$ cat src/rtl/mmio_pkg.sv
// -----------------------------------------------------------------------------
// mmio_pkg
// Shared constants for the MMIO controller: register offsets within the MMIO
// window (decoded from addr[7:0]), status-register bit positions and a helper
// that assembles the status word.
// -----------------------------------------------------------------------------
package mmio_pkg;

  // Register offsets (byte address bits [7:0])
  localparam logic [7:0] OFF_STATUS  = 8'h00;  // R : status
  localparam logic [7:0] OFF_RX_DATA = 8'h04;  // R : RX head byte, pops FIFO
  localparam logic [7:0] OFF_TX_DATA = 8'h08;  // W : TX holding register
  localparam logic [7:0] OFF_CYCLE   = 8'h10;  // R : cycle counter
  localparam logic [7:0] OFF_INSTR   = 8'h14;  // R : retired-instruction counter
  localparam logic [7:0] OFF_CNT_CLR = 8'h18;  // W : zero both counters

  // Status register bit positions
  localparam int STAT_TX_FREE_BIT  = 0;
  localparam int STAT_RX_AVAIL_BIT = 1;

  // Status word: TX holding register free, RX FIFO holds data; all else 0.
  function automatic logic [31:0] status_word(input logic tx_free,
                                              input logic rx_avail);
    logic [31:0] w;
    w                    = '0;
    w[STAT_TX_FREE_BIT]  = tx_free;
    w[STAT_RX_AVAIL_BIT] = rx_avail;
    return w;
  endfunction

endpackage : mmio_pkg

$ cat src/rtl/mmio_fifo.sv
// -----------------------------------------------------------------------------
// mmio_fifo
// Synchronous first-word-fall-through FIFO. dout always shows the head entry
// (undefined when empty). Push while full and pop while empty are ignored, so
// callers may gate loosely. Simultaneous push and pop are both honoured when
// neither guard blocks them.
//
// Parameters:
//   DEPTH  number of entries (power of two, >= 2)
//   WIDTH  entry width in bits
// Ports:
//   clk    in   clock
//   reset  in   synchronous active-high reset (empties the FIFO)
//   push   in   write din this cycle
//   pop    in   discard head entry this cycle
//   din    in   WIDTH  write data
//   dout   out  WIDTH  head entry
//   full   out  all DEPTH entries occupied
//   empty  out  no entries occupied
// -----------------------------------------------------------------------------
module mmio_fifo #(
  parameter int DEPTH = 4,
  parameter int WIDTH = 8
) (
  input  logic             clk,
  input  logic             reset,
  input  logic             push,
  input  logic             pop,
  input  logic [WIDTH-1:0] din,
  output logic [WIDTH-1:0] dout,
  output logic             full,
  output logic             empty
);

  localparam int             AW       = $clog2(DEPTH);
  localparam logic [AW:0]    FULL_CNT = DEPTH[AW:0];

  logic [WIDTH-1:0] r_mem [DEPTH];
  logic [AW-1:0]    r_wr_ptr;
  logic [AW-1:0]    r_rd_ptr;
  logic [AW:0]      r_count;

  logic w_do_push;
  logic w_do_pop;

  assign full      = (r_count == FULL_CNT);
  assign empty     = (r_count == '0);
  assign w_do_push = push & ~full;
  assign w_do_pop  = pop & ~empty;
  assign dout      = r_mem[r_rd_ptr];

  // NOTE: sequential state uses non-blocking (<=) so every flop samples the
  // pre-edge values of its neighbours, matching real hardware.
  always_ff @(posedge clk) begin
    if (reset) begin
      r_wr_ptr <= '0;
      r_rd_ptr <= '0;
      r_count  <= '0;
    end else begin
      // Pointers are AW bits wide, so they wrap modulo DEPTH on their own.
      if (w_do_push) r_wr_ptr <= r_wr_ptr + AW'(1);
      if (w_do_pop)  r_rd_ptr <= r_rd_ptr + AW'(1);
      case ({w_do_push, w_do_pop})
        2'b10:   r_count <= r_count + (AW+1)'(1);
        2'b01:   r_count <= r_count - (AW+1)'(1);
        default: r_count <= r_count;
      endcase
    end
  end

  // NOTE: storage is deliberately not reset; the pointers and count define
  // which entries are valid, so stale contents are never observed.
  always_ff @(posedge clk) begin
    if (w_do_push) r_mem[r_wr_ptr] <= din;
  end

endmodule : mmio_fifo

$ cat src/rtl/mmio_ctrl.sv
// -----------------------------------------------------------------------------
// mmio_ctrl
// Memory-mapped I/O block in parallel with the data memory. Decodes the
// EX-stage access, owns the UART TX holding register, the RX byte FIFO and the
// cycle / retired-instruction counters, and returns registered read data one
// cycle after the load, aligned with the data BRAM.
//
// Parameters:
//   RX_DEPTH          RX FIFO entries (power of two, >= 2)
//   MMIO_BASE_NIBBLE  addr[31:28] value selecting MMIO space
// Ports:
//   clk            in   core clock
//   reset          in   synchronous active-high reset
//   addr           in   32  EX-stage byte address
//   wdata          in   32  store data
//   wea            in   4   byte write enables (any set = store)
//   re             in   load in EX this cycle
//   instr_retire   in   one pulse per retiring non-bubble instruction
//   io_sel         out  previous load hit MMIO (top-level read mux select)
//   rdata          out  32  registered MMIO read data
//   uart_tx_data   out  8   byte to UART transmitter
//   uart_tx_valid  out  TX holding register full
//   uart_tx_ready  in   transmitter accepts byte
//   uart_rx_data   in   8   received byte
//   uart_rx_valid  in   receiver has a byte
//   uart_rx_ready  out  RX FIFO not full
// -----------------------------------------------------------------------------
module mmio_ctrl
  import mmio_pkg::*;
#(
  parameter int         RX_DEPTH         = 4,
  parameter logic [3:0] MMIO_BASE_NIBBLE = 4'h8
) (
  input  logic        clk,
  input  logic        reset,
  input  logic [31:0] addr,
  input  logic [31:0] wdata,
  input  logic [3:0]  wea,
  input  logic        re,
  input  logic        instr_retire,
  output logic        io_sel,
  output logic [31:0] rdata,
  output logic [7:0]  uart_tx_data,
  output logic        uart_tx_valid,
  input  logic        uart_tx_ready,
  input  logic [7:0]  uart_rx_data,
  input  logic        uart_rx_valid,
  output logic        uart_rx_ready
);

  // ---------------------------------------------------------------------------
  // Registers
  // ---------------------------------------------------------------------------
  logic [31:0] r_rdata;
  logic        r_io_sel;
  logic [7:0]  r_tx_data;
  logic        r_tx_valid;
  logic [31:0] r_cycle_cnt;
  logic [31:0] r_instr_cnt;

  // ---------------------------------------------------------------------------
  // Address decode
  // ---------------------------------------------------------------------------
  logic       w_hit;
  logic       w_store;
  logic       w_load;
  logic [7:0] w_off;

  assign w_hit   = (addr[31:28] == MMIO_BASE_NIBBLE);
  assign w_store = w_hit & (|wea);
  assign w_load  = w_hit & re;
  assign w_off   = addr[7:0];

  // Address bits between the window nibble and the offset byte, and the upper
  // store-data bits, are don't-care for this block.
  logic w_unused;
  assign w_unused = &{1'b0, addr[27:8], wdata[31:8]};

  // ---------------------------------------------------------------------------
  // RX FIFO
  // ---------------------------------------------------------------------------
  logic       w_rx_full;
  logic       w_rx_empty;
  logic [7:0] w_rx_head;
  logic       w_rx_push;
  logic       w_rx_pop;

  // Ready depends only on occupancy: when full, a same-cycle pop does not
  // open the door, so the sender sees a clean, valid-independent ready.
  assign uart_rx_ready = ~w_rx_full;
  assign w_rx_push     = uart_rx_valid & ~w_rx_full;
  // A load of RX data while empty returns 0 and leaves the FIFO alone, even if
  // a byte is being pushed in that same cycle.
  assign w_rx_pop      = w_load & (w_off == OFF_RX_DATA) & ~w_rx_empty;

  mmio_fifo #(
    .DEPTH (RX_DEPTH),
    .WIDTH (8)
  ) u_rx_fifo (
    .clk   (clk),
    .reset (reset),
    .push  (w_rx_push),
    .pop   (w_rx_pop),
    .din   (uart_rx_data),
    .dout  (w_rx_head),
    .full  (w_rx_full),
    .empty (w_rx_empty)
  );

  // ---------------------------------------------------------------------------
  // TX holding register
  // ---------------------------------------------------------------------------
  logic w_tx_store;
  logic w_tx_done;
  logic w_tx_accept;

  assign w_tx_store  = w_store & (w_off == OFF_TX_DATA);
  assign w_tx_done   = r_tx_valid & uart_tx_ready;
  // The register is free either when empty or when its byte leaves this very
  // cycle, so a store coinciding with the handshake is not lost.
  assign w_tx_accept = w_tx_store & (~r_tx_valid | w_tx_done);

  always_ff @(posedge clk) begin
    if (reset) begin
      r_tx_valid <= 1'b0;
      r_tx_data  <= '0;
    end else if (w_tx_accept) begin
      r_tx_valid <= 1'b1;
      r_tx_data  <= wdata[7:0];
    end else if (w_tx_done) begin
      r_tx_valid <= 1'b0;
    end
  end

  assign uart_tx_valid = r_tx_valid;
  assign uart_tx_data  = r_tx_data;

  // ---------------------------------------------------------------------------
  // Cycle and retired-instruction counters
  // ---------------------------------------------------------------------------
  logic w_cnt_clr;
  assign w_cnt_clr = w_store & (w_off == OFF_CNT_CLR);

  always_ff @(posedge clk) begin
    if (reset || w_cnt_clr) begin
      // Clear wins over the same-cycle increment.
      r_cycle_cnt <= '0;
      r_instr_cnt <= '0;
    end else begin
      r_cycle_cnt <= r_cycle_cnt + 32'd1;
      if (instr_retire) r_instr_cnt <= r_instr_cnt + 32'd1;
    end
  end

  // ---------------------------------------------------------------------------
  // Read mux (state as of this cycle, before this cycle's updates)
  // ---------------------------------------------------------------------------
  logic [31:0] w_rd_val;

  // NOTE: the default assignment first guarantees every path drives w_rd_val,
  // so no latch is inferred for offsets the case does not list.
  always_comb begin
    w_rd_val = '0;
    case (w_off)
      OFF_STATUS:  w_rd_val = status_word(~r_tx_valid, ~w_rx_empty);
      OFF_RX_DATA: w_rd_val = w_rx_empty ? 32'd0 : {24'd0, w_rx_head};
      OFF_CYCLE:   w_rd_val = r_cycle_cnt;
      OFF_INSTR:   w_rd_val = r_instr_cnt;
      default:     w_rd_val = '0;
    endcase
  end

  // Any load updates the read registers; a non-MMIO load drops io_sel so the
  // top-level mux selects the data memory. Between loads the values hold.
  always_ff @(posedge clk) begin
    if (reset) begin
      r_rdata  <= '0;
      r_io_sel <= 1'b0;
    end else if (re) begin
      r_io_sel <= w_hit;
      r_rdata  <= w_load ? w_rd_val : 32'd0;
    end
  end

  assign rdata  = r_rdata;
  assign io_sel = r_io_sel;

endmodule : mmio_ctrl

$ cat config.mk
export PLATFORM = asap7
export DESIGN_NAME = mmio_ctrl
export DESIGN_NICKNAME = d
export VERILOG_FILES = /design/src/rtl/mmio_pkg.sv /design/src/rtl/mmio_fifo.sv /design/src/rtl/mmio_ctrl.sv
export SDC_FILE = /design/constraint.sdc
export NUM_CORES = 1
export LEC_CHECK = 0
export BUFFER_PORTS_ARGS = -buffer_cell BUFx2_ASAP7_75t_R
export CAP_MARGIN = 5
export CORE_MARGIN = 1.5
export CORE_UTILIZATION = 40
export CORNER = WC
export DETAILED_ROUTE_END_ITERATION = 6
export PLACE_DENSITY = 0.73
export SLEW_MARGIN = 20
export SYNTH_ARGS = -nofsm -noshare
export SYNTH_HDL_FRONTEND = slang
export SYNTH_SLANG_ARGS = --single-unit
$ cat constraint.sdc
# times in ps, capacitances in fF
create_clock -name clk -period 1510 [get_ports clk]
set_input_delay 75.5 -clock clk [delete_from_list [all_inputs] [get_ports clk]]
set_output_delay 75.5 -clock clk [all_outputs]
set_load 2 [all_outputs]
==> results.cfg, run 1 <==
[status]
outcome = finished clean

[yosys]
avgSynthCellArea_um2 = 0.131
synthesis.area_um2 = 105
synth_seq_cells = 147
synthAdderAreaFrac_pct = 0
yosys.area_share.simple_pct = 27.2
postSynthCellCount = 805
yosysSeqAreaShare_pct = 40.7
synth_cell_types = 28
synth-xor-area-share_pct = 3.35
synth_comb_area_leader = simple AND/OR/NAND/NOR gates
ys_warn_count = 1
synth-compound-area-share_pct = 20.7
synth_nets = 887

[critical_path]
crit_type = reg2reg
critPathCaptureType = flip-flop
cp.required_ps = 1613
arrival_ps = 699
path_cells = OR5x1, OR5x1, OR4x1, XOR2x2, AND2x2
crit_family = simple AND/OR/NAND/NOR gates
crit_fanout = 14
cp_slowest_stage_delay_ps = 147
critPathLaunchType = flip-flop
path_buf_inv = 0
slowest_stage = OR5x1
cp_common_cell = OR5x1

[die]
die_w_um = 19.2
num_rows = 59
dieArea_um2 = 370
die_h_um = 19.2
initial_core_util_pct = 40.8
coreArea_um2 = 258
ios = 125

[layout]
final_core_util_pct = 46.1
multiInputGateArea_um2 = 54.1
n_antenna_cell = 0
stdcell_count = 991
nets = 942
regArea_um2 = 42.9
fillers = 1237
drive_gt1_share_pct = 34.2
area_growth_pct = 12.9

[power]
p_clk_share_pct = 41.4
swShare_pct = 25.3
internal_power_w = 0.000169
switchingPower_w = 0.0000580
power_density_nw_per_um2 = 1920
power.leakage_nw = 1480
combPwrFrac_pct = 10.9
vdd_drop_max_mv = 0.873
power_frac_seq_pct = 47.7

[clock_network]
htree_num_levels = 4
cts_tree = built
cts.clk_slew.worst_paths_ps = 26
clockBufferDepth = 2
root_buffer = BUFx4
insertion_delay_ps = 126
cts_buffers = 17
clock_sinks = 147

[routing]
drt_wl_total_um = 2070
wire_per_inst_um = 2.08
firstDrtPassIters = 4
dr_total_vias = 7173
via_per_inst = 7.24
drc = 0
drt_iter0_markers = 150
ant_nets = 0

[global_route]
busiest_layer = M2
grt_pass1_vias = 6681
grt_pass1_wl_um = 3260
use_m4_pct = 1.90
grt_max_degree = 46
grtUsagem2_pct = 15.7
grtUsageTotal_pct = 6.76
m3_usage_pct = 13.4
grt_overflow = 0

[sta]
clock_skew_ps = 9.10
fin_setup_tns_ps = 0
finalCriticalPeriod_ps = 596
min_period_over_period_pct = 39.5
hold_viol_final = 0
slew_headroom_pct = 21.8
rsz0062_at_grt = false
setup_viol = 0
slew_violations = 0
max_freq_mhz = 1680
whs_ps = 6.73
tightest_slew_ps = 250

[job]
drv_cap = 0

[placed_design]
place_hpwl_um = 1440
place_congestion = 0.544
placed_cells = 940
port_buffers = 80

[min_path]
hold_path_class = in2reg
-- synth_stat cells, drive strengths merged --
cell    instances  area [um^2]
AOI21           3        0.350
AND4            5        0.510
AND3           43         3.76
XNOR2           9         1.44
AOI211          4        0.700
AO32            2        0.233
DFFHQN        147         42.9
AO21           24         2.10
OR2            24         2.10
OAI22          28         4.08
OR4            26         2.65
OR5            20         2.33
OA21           26         2.65
AO22           12         1.57
NOR2           29         2.54
NAND3           1        0.160
BUF            66         4.88
OAI21          35         4.08
AND2           42         3.67
NOR3           10         1.60
NAND2          60         5.25
OA211          36         4.20
OA22           13         1.90
OR3            40         3.50
AND5            5        0.583
XOR2           13         2.08
INV            82         3.59
-- routing by layer --
layer	wire (um)	vias up
M7	0	-
M5	72	0
M3	982	342
M2	865	3868
M6	0	0
M1	-	2899
M4	145	64
-- registers in the layout, indices dropped and copies added (netlist names), named ones only --
name                count
r_cycle_cnt            32
uart_tx_data            8
rdata                  32
u_rx_fifo.r_count       3
r_instr_cnt            32
u_rx_fifo.r_mem        32
uart_tx_valid           1
u_rx_fifo.r_rd_ptr      2
u_rx_fifo.r_wr_ptr      2
io_sel                  1
-- power by group through the flow --
stage	combinational [W]	clock (W)	sequential (W)
finish	0.0000250	0.0000947	0.000109
CTS	0.0000248	0.0000957	0.000109
global placement	0.0000238	0	0.000112
global route	0.0000263	0.0000986	0.000110
floorplan	0.0000212	0	0.000111
detailed placement	0.0000241	0	0.000112
-- cell families after synthesis --
logic type | Yosys count
simple gates | 305
compound gates | 183
buf+inv | 148
flops | 147
xor+xnor | 22
-- cell usage in the layout, fill, tap and decap left out, drive strengths merged --
cell       n
DFFHQN   147
BUF      121
INV       87
NAND2     60
AND3      43
AND2      42
OR3       40
OA211     36
OAI21     35
NOR2      29
OAI22     28
OR4       26
OA21      26
OR2       24
AO21      24
OR5       20
OA22      13
XOR2      13
AO22      12
NOR3      10
XNOR2      9
CKINVDC    8
AND5       5
AND4       5
AOI211     4
AOI21      3
AO32       2
NAND3      1
-- metrics by stage --
step | power (W) | worst slack, ps | area [um^2]
6_report | 0.000229 | 914 | 119
5_1_grt | 0.000234 | 906 | 119
4_1_cts | 0.000230 | 920 | 119
3_5_place_dp | 0.000136 | 909 | 110
3_3_place_gp | 0.000136 | 909 | 110
2_1_floorplan | 0.000132 | 1013 | 105
-- what timing repair did --
item / in CTS / in global routing
hold buffers: 17 / 0
setup buffers: 0 / 0
endpoints found under the hold margin: 41 / 0
endpoints found under the setup margin: 0 / 0
resized for setup: 0 / 0
-- path summary, 6_finish.rpt --
kind	to	from	slack (ps)	depth (start not counted)
hold reg to reg	rdata[6]$_SDFFE_PP0P_	rdata[6]$_SDFFE_PP0P_	95	2
setup / recovery	r_cycle_cnt[19]$_SDFF_PP0_	r_cycle_cnt[0]$_SDFF_PP0_	914	5
hold / removal	u_rx_fifo.r_count[1]$_SDFFE_PP0P_	reset	7	2
setup reg to reg	r_cycle_cnt[19]$_SDFF_PP0_	r_cycle_cnt[0]$_SDFF_PP0_	914	5
-- cell type report --
| class | count | area share (%) |
|---|---|---|
| clock buffer | 19 | 3.56 |
| inverter | 82 | 3.03 |
| tap | 118 | 2.89 |
| clock inverter | 13 | 2.66 |
| sequential | 147 | 36.0 |
| multi-input combinational | 510 | 45.4 |
| timing repair buffer | 102 | 6.42 |
Note: power is estimated with default switching activity, not from simulation.
==> run 2: changes to the inputs <==
==> constraint.sdc (replaced) <==
# times in ps, capacitances in fF
create_clock -name clk -period 550 [get_ports clk]
set_input_delay 27.5 -clock clk [delete_from_list [all_inputs] [get_ports clk]]
set_output_delay 27.5 -clock clk [all_outputs]
set_load 2 [all_outputs]
==> results.cfg, run 2 (synthesized netlist as in run 1, its figures left out) <==
[global_route]
grt_pass1_vias = 6907
grtUsageTotal_pct = 7.01
grt_max_degree = 48
grt_overflow = 0
grt_pass1_wl_um = 3380

[placed_design]
pre_cts_slack_ps = 38.6
placed_area_um2 = 112
place_congestion = 0.544
port_buffers = 80
placed_cells = 962
place_hpwl_um = 1460

[layout]
nets = 1014
final_core_util_pct = 48.1
n_antenna_cell = 0
final_area_um2 = 124
layout_commonest_cell = BUFx2
drive_gt1_share_pct = 39.3
stdcell_count = 1063
most-common-layout-cells = BUFx2, DFFHQNx1, INVx1, NAND2x1, AND3x1
area_growth_pct = 17.7

[routing]
dr_total_vias = 7426
wire_per_inst_um = 2.00
via_per_inst = 6.99
drt_wl_total_um = 2120
ant_nets = 0
firstDrtPassIters = 4
drc = 0
drt_iter0_markers = 180

[critical_path]
reg2reg_depth = 6
cp.required_ps = 652
crit_family = simple AND/OR/NAND/NOR gates
slowest_stage = OR5x1
arrival_ps = 619
regToRegStartpoint = r_cycle_cnt[3]$_SDFF_PP0_
cp_slowest_stage_delay_ps = 105
r2r_end = r_cycle_cnt[12]$_SDFF_PP0_
path_buf_inv = 1
crit_type = reg2reg
r2r_slack_ps = 33
cp_common_cell = OR5x1
path_cells = OR5x1, OR5x1, BUFx2, OR4x1, NAND2x1, OA211x2
crit_start = r_cycle_cnt[3]$_SDFF_PP0_
critPathCaptureType = flip-flop
critPathLaunchType = flip-flop
crit_fanout = 7

[die]
coreArea_um2 = 258
die_w_um = 19.2
dieArea_um2 = 370
initial_core_util_pct = 40.8
num_rows = 59
die_h_um = 19.2
ios = 125

[sta]
fin_setup_tns_ps = 0
setup_viol = 0
slew_headroom_pct = 28.2
slew_violations = 0
finalCriticalPeriod_ps = 517
rsz0062_at_grt = false
hold_viol_final = 0
min_period_over_period_pct = 94.0
tightest_slew_ps = 230
max_freq_mhz = 1930
worst_slack_ps = 32.9
clock_skew_ps = 9.04

[clock_network]
cts_setup_buffers = 0
cts_tree = built
cts_resized = 0
cts.clk_slew.worst_paths_ps = 26
clock_sinks = 147
insertion_delay_ps = 126
htree_num_levels = 4
cts_buffers = 17
cts_hold_buf = 65
root_buffer = BUFx4
clockBufferDepth = 2

[power]
swShare_pct = 26.1
power.leakage_nw = 1560
power_frac_seq_pct = 48.0
p_clk_share_pct = 39.8
vdd_drop_max_mv = 2.15
combPwrFrac_pct = 12.3
switchingPower_w = 0.000162
power_density_nw_per_um2 = 5010
internal_power_w = 0.000458

[job]
drv_cap = 0

[min_path]
min_path_cells = 4
hold_start = wdata[1]
min_to = uart_tx_data[1]$_SDFFE_PP0P_
hold_path_class = in2reg

[status]
outcome = finished clean
[run 2: routing by layer]
metal / GRT usage [%] / up-vias / wire length (um)
M6: 0 / 0 / 0
M5: 2.08 / 0 / 75
M7: 0 / - / 0
M1: - / 3043 / -
M4: 2.40 / 68 / 195
M3: 13.5 / 355 / 994
M2: 16.4 / 3960 / 857
[run 2: worst min-delay path: stages]
cell and delay [ps]:
BUFx2 24, BUFx2 27, BUFx2 26, OA211x2 46
[run 2: cell type report]
type	instances	area (um^2)
clock inverters	14	3.46
well taps	118	3.44
repair buffers	174	12.8
clock buffers	18	3.81
inverters	82	3.60
flip-flops and latches	147	42.9
fillers	1251	134
multi-input cells	510	54.1
[run 2: power groups by stage]
stage                     logic (W)  clock network (W)  registers [W]
final                     0.0000763           0.000247       0.000298
after detailed placement  0.0000665                  0       0.000307
after floorplan           0.0000565                  0       0.000304
after CTS                 0.0000759           0.000249       0.000298
after global placement    0.0000660                  0       0.000307
after global routing      0.0000806           0.000258       0.000299
[run 2: worst max-delay path by stage]
stage / to / slack, ps / cells past startpoint
6_report: r_cycle_cnt[12]$_SDFF_PP0_ / 33 / 6
5_1_grt: r_cycle_cnt[16]$_SDFF_PP0_ / 21 / 6
4_1_cts: r_cycle_cnt[16]$_SDFF_PP0_ / 35 / 6
3_5_place_dp: r_cycle_cnt[16]$_SDFF_PP0_ / 39 / 6
3_3_place_gp: r_cycle_cnt[16]$_SDFF_PP0_ / 42 / 6
2_1_floorplan: r_cycle_cnt[20]$_SDFF_PP0_ / 53 / 7
[run 2: metrics by stage]
stage	hold slack, ps	power (W)
floorplan	40.2	0.000361
global placement	72.9	0.000373
detailed placement	73.1	0.000373
CTS	0.312	0.000623
global route	0.412	0.000638
finish	5.62	0.000622
==> run 3: changes to the inputs <==
--- a/config.mk
+++ b/config.mk
@@ -5,12 +5,14 @@
 export SDC_FILE = /design/constraint.sdc
 export NUM_CORES = 1
 export LEC_CHECK = 0
+export ABC_AREA = 1
 export BUFFER_PORTS_ARGS = -buffer_cell BUFx2_ASAP7_75t_R
 export CAP_MARGIN = 5
 export CORE_MARGIN = 1.5
 export CORE_UTILIZATION = 40
 export CORNER = WC
 export DETAILED_ROUTE_END_ITERATION = 6
+export HOLD_SLACK_MARGIN = 15.0
 export PLACE_DENSITY = 0.73
 export SLEW_MARGIN = 20
 export SYNTH_ARGS = -nofsm -noshare
==> results.cfg, run 3 <==
[sta]
slew_headroom_pct = 26.9
fin_setup_tns_ps = 0
rsz0062_at_grt = false
max_freq_mhz = 2170
min_period_over_period_pct = 83.8
tightest_slew_ps = 234
clock_skew_ps = 8.37
hold_viol_final = 0
slew_violations = 0
setup_viol = 0
finalCriticalPeriod_ps = 461

[die]
die_w_um = 19.9
ios = 125
initial_core_util_pct = 40.4
num_rows = 62
dieArea_um2 = 397
die_h_um = 19.9
coreArea_um2 = 283

[clock_network]
cts_buffers = 17
htree_num_levels = 4
clockBufferDepth = 2
cts_resized = 0
insertion_delay_ps = 125
cts.clk_slew.worst_paths_ps = 23
clock_sinks = 147
cts_tree = built
cts_hold_buf = 65
cts_setup_buffers = 0
root_buffer = BUFx4

[routing]
via_per_inst = 6.44
firstDrtPassIters = 3
route.m3.wl_um = 1040
dr_total_vias = 7953
drt_wl_total_um = 2140
wire_per_inst_um = 1.74
dr_wl_m4_um = 167
drt_iter0_markers = 154
m2_length_um = 882
ant_nets = 0
drc = 0

[critical_path]
crit_type = reg2reg
arrival_ps = 564
crit_fanout = 16
cp.required_ps = 654
critPathCaptureType = flip-flop
critPathLaunchType = flip-flop

[yosys]
synth_cell_types = 31
ys_warn_count = 1
synth.top_cell.area_share_pct = 37.5
yosysMostFrequentCell = INVx1
synth_area_leaders = DFFHQNx1, NAND2x1, NOR2x1
synth_seq_cells = 147
yosysSeqAreaShare_pct = 37.5
postSynthCellCount = 958
avgSynthCellArea_um2 = 0.119
synth_nets = 1040
synthesis.area_um2 = 114
synth_top_cell_by_area = DFFHQNx1
async_flop_share_pct = 0
synthFlopType = DFFHQNx1
yosys-top-cells-count = INVx1, DFFHQNx1, NAND2x1

[layout]
fillers = 1425
final_core_util_pct = 46.7
n_antenna_cell = 0
regArea_um2 = 42.9
multiInputGateArea_um2 = 60.6
area_growth_pct = 15.5
most-common-layout-cells = INVx1, BUFx2, DFFHQNx1, NAND2x1, NOR2x1
layout_commonest_cell = INVx1
stdcell_count = 1234
drive_gt1_share_pct = 27.9
nets = 1179

[placed_design]
port_buffers = 80
placed_cells = 1134
place_congestion = 0.544
place_hpwl_um = 1520

[global_route]
grt_pass1_vias = 7596
grt_max_degree = 52
grt_overflow = 0
grt_pass1_wl_um = 3500
grtUsageTotal_pct = 6.78

[power]
power_density_nw_per_um2 = 4650
vdd_drop_max_mv = 2.36
finalPower_w = 0.000615
power.leakage_nw = 1630

[status]
outcome = finished clean

[job]
drv_cap = 0

[min_path]
hold_path_class = in2reg
run 3: metrics by stage:
step                instance area, um^2  hold slack, ps  worst slack, ps
floorplan                           114            40.2              139
global placement                    121            71.3              113
detailed placement                  121            71.7              109
CTS                                 132            15.4             91.9
global route                        132            16.9             73.0
finish                              132            15.6             89.2
run 3: layout make-up:
class                           instances  share of cell area [%]
Timing Repair Buffer                  157                    8.79
Inverter                              175                    5.90
Clock inverter                          7                   0.496
Sequential cell                       147                    32.4
Multi-Input combinational cell        599                    45.8
Tap cell                              124                    2.73
Clock buffer                           25                    3.87
run 3: metal layers:
layer / track usage (%) / vias up / share of wire [%]
M1: - / 3317 / -
M2: 15.2 / 4267 / 41
M3: 13.9 / 311 / 48
M4: 2.12 / 58 / 7.8
M5: 1.73 / 0 / 2.6
M6: 0 / 0 / 0
M7: 0 / - / 0
run 3: kinds of logic after synthesis:
group                  share of synthesized area (%)
buffers and inverters                           9.63
AND/OR/NAND/NOR                                 31.6
flip-flops                                      37.5
AO/OA/AOI/OAI                                   21.0
XOR/XNOR                                       0.280
run 3: power breakdown:
part           internal [W]  switching, W  leakage (nW)
Sequential         0.000277    0.00000999           390
Combinational     0.0000367     0.0000303          1120
Clock              0.000157      0.000101           117
Total              0.000472      0.000142          1630
run 3: final timing paths:
check / start / end / slack (ps) / cells past startpoint
setup reg to reg: u_rx_fifo.r_count[0]$_SDFFE_PP0P_ / u_rx_fifo.r_mem[2][6]$_DFFE_PP_ / 89 / 7
setup / recovery: u_rx_fifo.r_count[0]$_SDFFE_PP0P_ / u_rx_fifo.r_mem[2][6]$_DFFE_PP_ / 89 / 7
hold reg to reg: r_cycle_cnt[30]$_SDFF_PP0_ / r_cycle_cnt[30]$_SDFF_PP0_ / 80 / 1
hold / removal: reset / rdata[6]$_SDFFE_PP0P_ / 16 / 4
run 3: critical path, cell delays in order, from the launching register on:
cell and delay (ps):
DFFHQNx1 108, AND2x4 55, NAND2x2 22, NAND2x2 30, OR3x1 115, NAND2x1 39, OA21x2 38, BUFx2 27
